`src/rtl/keccak_rc_lfsr_gen.sv`:
```
// Keccak-f[1600] iota round-constant generator driven by the rc(t) LFSR.
// Emits NUM_ROUNDS constants per start on a valid/ready handshake, tagged with ROM-style indices.
module keccak_rc_lfsr_gen #(
  parameter int unsigned NUM_ROUNDS = 24
) (
  input  logic        clk,
  input  logic        reset,
  input  logic        start,
  input  logic        rc_ready,
  output logic        rc_valid,
  output logic [63:0] rc_out,
  output logic [4:0]  round_index,
  output logic        busy,
  output logic        done
);

  typedef enum logic [1:0] {IDLE, GEN, HOLD} state_e;

  localparam logic [4:0] LAST_IR = 5'(NUM_ROUNDS - 1);

  state_e      state_q;
  logic [7:0]  lfsr_q;
  logic [2:0]  j_q;
  logic [4:0]  ir_q;
  logic [63:0] acc_q;
  logic [63:0] acc_d;
  logic [63:0] rc_q;
  logic [4:0]  idx_q;
  logic        valid_q;
  logic        done_q;

  function automatic logic [7:0] lfsr_step(input logic [7:0] r);
    lfsr_step = {r[6:0], 1'b0} ^ (r[7] ? 8'h71 : 8'h00);
  endfunction

  // rc bit j of a round lands at bit position 2^j - 1
  function automatic logic [5:0] bit_pos(input logic [2:0] j);
    case (j)
      3'd0:    bit_pos = 6'd0;
      3'd1:    bit_pos = 6'd1;
      3'd2:    bit_pos = 6'd3;
      3'd3:    bit_pos = 6'd7;
      3'd4:    bit_pos = 6'd15;
      3'd5:    bit_pos = 6'd31;
      default: bit_pos = 6'd63;
    endcase
  endfunction

  always_comb begin
    acc_d = acc_q;
    acc_d[bit_pos(j_q)] = lfsr_q[0];
  end

  always_ff @(posedge clk) begin
    if (reset) begin
      state_q <= IDLE;
      lfsr_q  <= 8'h01;
      j_q     <= 3'd0;
      ir_q    <= 5'd0;
      acc_q   <= 64'd0;
      rc_q    <= 64'd0;
      idx_q   <= 5'd0;
      valid_q <= 1'b0;
      done_q  <= 1'b0;
    end else begin
      done_q <= 1'b0;
      case (state_q)
        IDLE: begin
          if (start) begin
            state_q <= GEN;
            lfsr_q  <= 8'h01;
            j_q     <= 3'd0;
            ir_q    <= 5'd0;
            acc_q   <= 64'd0;
          end
        end
        GEN: begin
          acc_q  <= acc_d;
          lfsr_q <= lfsr_step(lfsr_q);
          j_q    <= j_q + 3'd1;
          if (j_q == 3'd6) begin
            state_q <= HOLD;
            rc_q    <= acc_d;
            idx_q   <= ir_q + 5'd1;
            valid_q <= 1'b1;
          end
        end
        HOLD: begin
          // LFSR keeps running across rounds; only the accumulator restarts
          if (valid_q && rc_ready) begin
            valid_q <= 1'b0;
            if (ir_q == LAST_IR) begin
              state_q <= IDLE;
              done_q  <= 1'b1;
            end else begin
              state_q <= GEN;
              ir_q    <= ir_q + 5'd1;
              j_q     <= 3'd0;
              acc_q   <= 64'd0;
            end
          end
        end
        default: state_q <= IDLE;
      endcase
    end
  end

  assign rc_valid    = valid_q;
  assign rc_out      = rc_q;
  assign round_index = idx_q;
  assign busy        = (state_q != IDLE);
  assign done        = done_q;

endmodule

```
`config.mk`:
```
export PLATFORM = asap7
export DESIGN_NAME = keccak_rc_lfsr_gen
export DESIGN_NICKNAME = d
export VERILOG_FILES = /design/src/rtl/keccak_rc_lfsr_gen.sv
export SDC_FILE = /design/constraint.sdc
export NUM_CORES = 1
export LEC_CHECK = 0
export BUFFER_PORTS_ARGS = -buffer_cell BUFx3_ASAP7_75t_R
export CORE_MARGIN = 1
export CORE_UTILIZATION = 58
export CORNER = BC
export DETAILED_ROUTE_END_ITERATION = 12
export PLACE_DENSITY = 0.81
export SKIP_LAST_GASP = 1
export SLEW_MARGIN = 20
export SYNTH_ARGS = -nofsm -noshare
export SYNTH_HDL_FRONTEND = slang
export SYNTH_SLANG_ARGS = --single-unit
```
`constraint.sdc`:
```
# times in ps, capacitances in fF
create_clock -name clk -period 265 [get_ports clk]
set_clock_uncertainty 20 [all_clocks]
set_input_delay 39.75 -clock clk [delete_from_list [all_inputs] [get_ports clk]]
set_output_delay 39.75 -clock clk [all_outputs]
set_load 0.5 [all_outputs]
```
==> flow_summary.json <==
{
  "yosys.area.top_type": "DFFHQNx1",
  "ys_seq_area_share_pct": 53.9,
  "dr_wl_m3_um": 582,
  "m4WireLength_um": 95,
  "htreeDepth": 4,
  "syn_area_sq_um": 82.3,
  "num_io_pins": 76,
  "ir_worst_vdd_uv": 7590,
  "syn_area_per_cell_sq_um": 0.141,
  "fin_crit_ps": 243,
  "crit_family": "simple AND/OR/NAND/NOR gates",
  "core_area_sq_um": 138,
  "synth.distinct_cells": 29,
  "via_count": 4864,
  "worstSetupPathType": "flip-flop to flip-flop",
  "slew_viol_final": 0,
  "grt_pass1_wl_mm": 2.06,
  "rows": 43,
  "route.detailed.drc": 0,
  "place_hpwl_um": 848,
  "required_ps": 297,
  "wl_m2_um": 513,
  "diodes": 0,
  "die_width_um": 13.9,
  "clockRootBuffer": "BUFx4",
  "io_buffers": 75,
  "end_kind": "flip-flop",
  "yosys-top-cells-area": "DFFHQNx1 (54%), OA211x2 (9.6%), NAND2x1 (8.1%)",
  "cts.clk_slew.worst_paths_ps": 13,
  "initial_core_util_pct": 59.6,
  "tns_ps": 0,
  "ys_warn_count": 1,
  "rsz0062_at_grt": "no",
  "grt_max_degree": 44,
  "cp_cell_sequence": "OR3x2 > OR4x1 > OA211x2 > OR3x1 > OAI21x1 > BUFx2",
  "setup_ws_ps": 22.2,
  "dr.pass1.iters": 4,
  "cts.sinks": 152,
  "ys_seq_elements": 152,
  "setup_viol": 0,
  "hold_path_class": "input pin to flip-flop",
  "drt_iter0_markers": 125,
  "cts_tree": "done",
  "outcome": "complete, no violations",
  "die_h_um": 13.9,
  "syn_nets": 586,
  "cts.path.max_buffers": 2,
  "yosysTopAreaCellShare_pct": 53.9,
  "postCtsSetupBuffers": 0,
  "slew_headroom_pct": 70.3,
  "clock_latency_ps": 61,
  "layout.cells.most_common": "DFFHQNx1",
  "pre_cts_slack_ps": 34.9,
  "holdBufCountCts": 5,
  "path_buf_inv": 1,
  "hold_viol": 0,
  "finalPower_mw": 1.81,
  "cts_buffers": 17,
  "cp.arrival_ps": 275,
  "power.density_nw_per_um2": 18900,
  "final_antenna_net_count": 0,
  "critPathMaxFanout": 9,
  "most-common-layout-cells": "DFFHQNx1 (152), INVx1 (83), BUFx3 (82)",
  "dieArea_sq_um": 193,
  "track_usage_pct": 8.10,
  "cp_slowest_stage_delay_ps": 49,
  "synthesis.instances": 582,
  "maxCapViolations": 0,
  "ctsResizeCount": 0,
  "area_delta_synth_final_pct": 16.5,
  "hold_slack_ps": 3.42,
  "grt-ovfl-total": 0,
  "wl_mm": 1.22,
  "routabilityCongestion": 0.511,
  "fin_crit_sh_pct": 91.6,
  "drive_gt1_share_pct": 35.5,
  "via_per_inst": 6.46,
  "post_drt_wl_per_cell_um": 1.63,
  "grt_pass1_vias": 4581,
  "crit_path_start_kind": "flip-flop",
  "leakage_nw": 65.8,
  "fmax_mhz": 4120,
  "nets": 658,
  "crit_slowest_cell": "DFFHQNx1",
  "tightest_slew_ps": 95.1
}
stage by stage:
stage               utilization (%)  instances  cell area [sq um]
finish                         69.5        753               95.8
global route                   69.5        753               95.8
global placement               65.2        716               89.9
floorplan                         -        582               82.3
detailed placement             65.2        716               89.9
CTS                            69.5        753               95.8
routing by layer:
metal / global-route usage (%) / up-vias / part of all wire [%]
M1: - / 2017 / -
M2: 18.4 / 2579 / 42
M3: 15.5 / 217 / 48
M4: 2.97 / 51 / 7.8
M5: 2.93 / 0 / 2.7
M6: 0 / 0 / 0
M7: 0 / - / 0
flip-flops by register name (all words and copies together) (netlist names):
signal,count
ir_q,5
state_q,2
rc_out,64
done,1
j_q,3
lfsr_q,8
round_index,5
acc_q,63
rc_valid,1
worst min-delay path, stage by stage:
cell,delay [ps]
BUFx2,11
BUFx3,14
AND2x2,14
AND5x1,18
kinds of logic after synthesis:
family | after synthesis | synth area share, %
DFF | 152 | 53.9
and+or+nand+nor | 188 | 20.3
AOI/OAI and AO/OA | 111 | 16.3
buffers and inverters | 126 | 8.56
xor gates and xnor gates | 5 | 0.975
path summary, 6_finish.rpt:
| kind | slack (ps) | from | to | depth (start not counted) |
|---|---|---|---|---|
| worst max-delay path | 22 | ir_q[0] | acc_q[0] | 6 |
| worst max register to register | 22 | ir_q[0] | acc_q[0] | 6 |
| worst min-delay path | 3 | rc_ready | done | 4 |
| worst min register to register | 19 | acc_q[19] | acc_q[19] | 1 |
cell usage after synthesis:
cell        n
OAI22x1    10
AOI21x1     6
OA211x2    68
INVx1      83
OR3x2       2
NAND3x1     1
AOI221x1    1
XOR2x2      1
XNOR2x2     4
AND2x2     13
BUFx2      34
INVx2       1
OR4x1       4
AND2x4      1
OR3x1      16
BUFx6f      3
OAI21x1     6
NOR2x1     60
AO21x1      7
AND5x1      2
NAND2x1    76
OA21x2      7
OR2x2       7
AND3x1      6
AOI22x1     1
OA33x2      3
DFFHQNx1  152
BUFx3       5
AO31x2      2
final cells by class:
class                      count  area (sq um)
fill                         678          42.1
tap                           86          2.51
inverter                      84          3.69
timing repair buffer          95          8.70
sequential                   152          44.3
multi-input combinational    304          31.0
clock inverter                 7         0.598
clock buffer                  25          5.02
report_power, final:
part | leakage [nW] | switching, mW | internal, mW
registers | 25.0 | 0.00316 | 0.870
logic | 35.6 | 0.0402 | 0.0193
clock network | 5.18 | 0.345 | 0.537
total | 65.8 | 0.388 | 1.43
(Power assumes the default switching activity.)
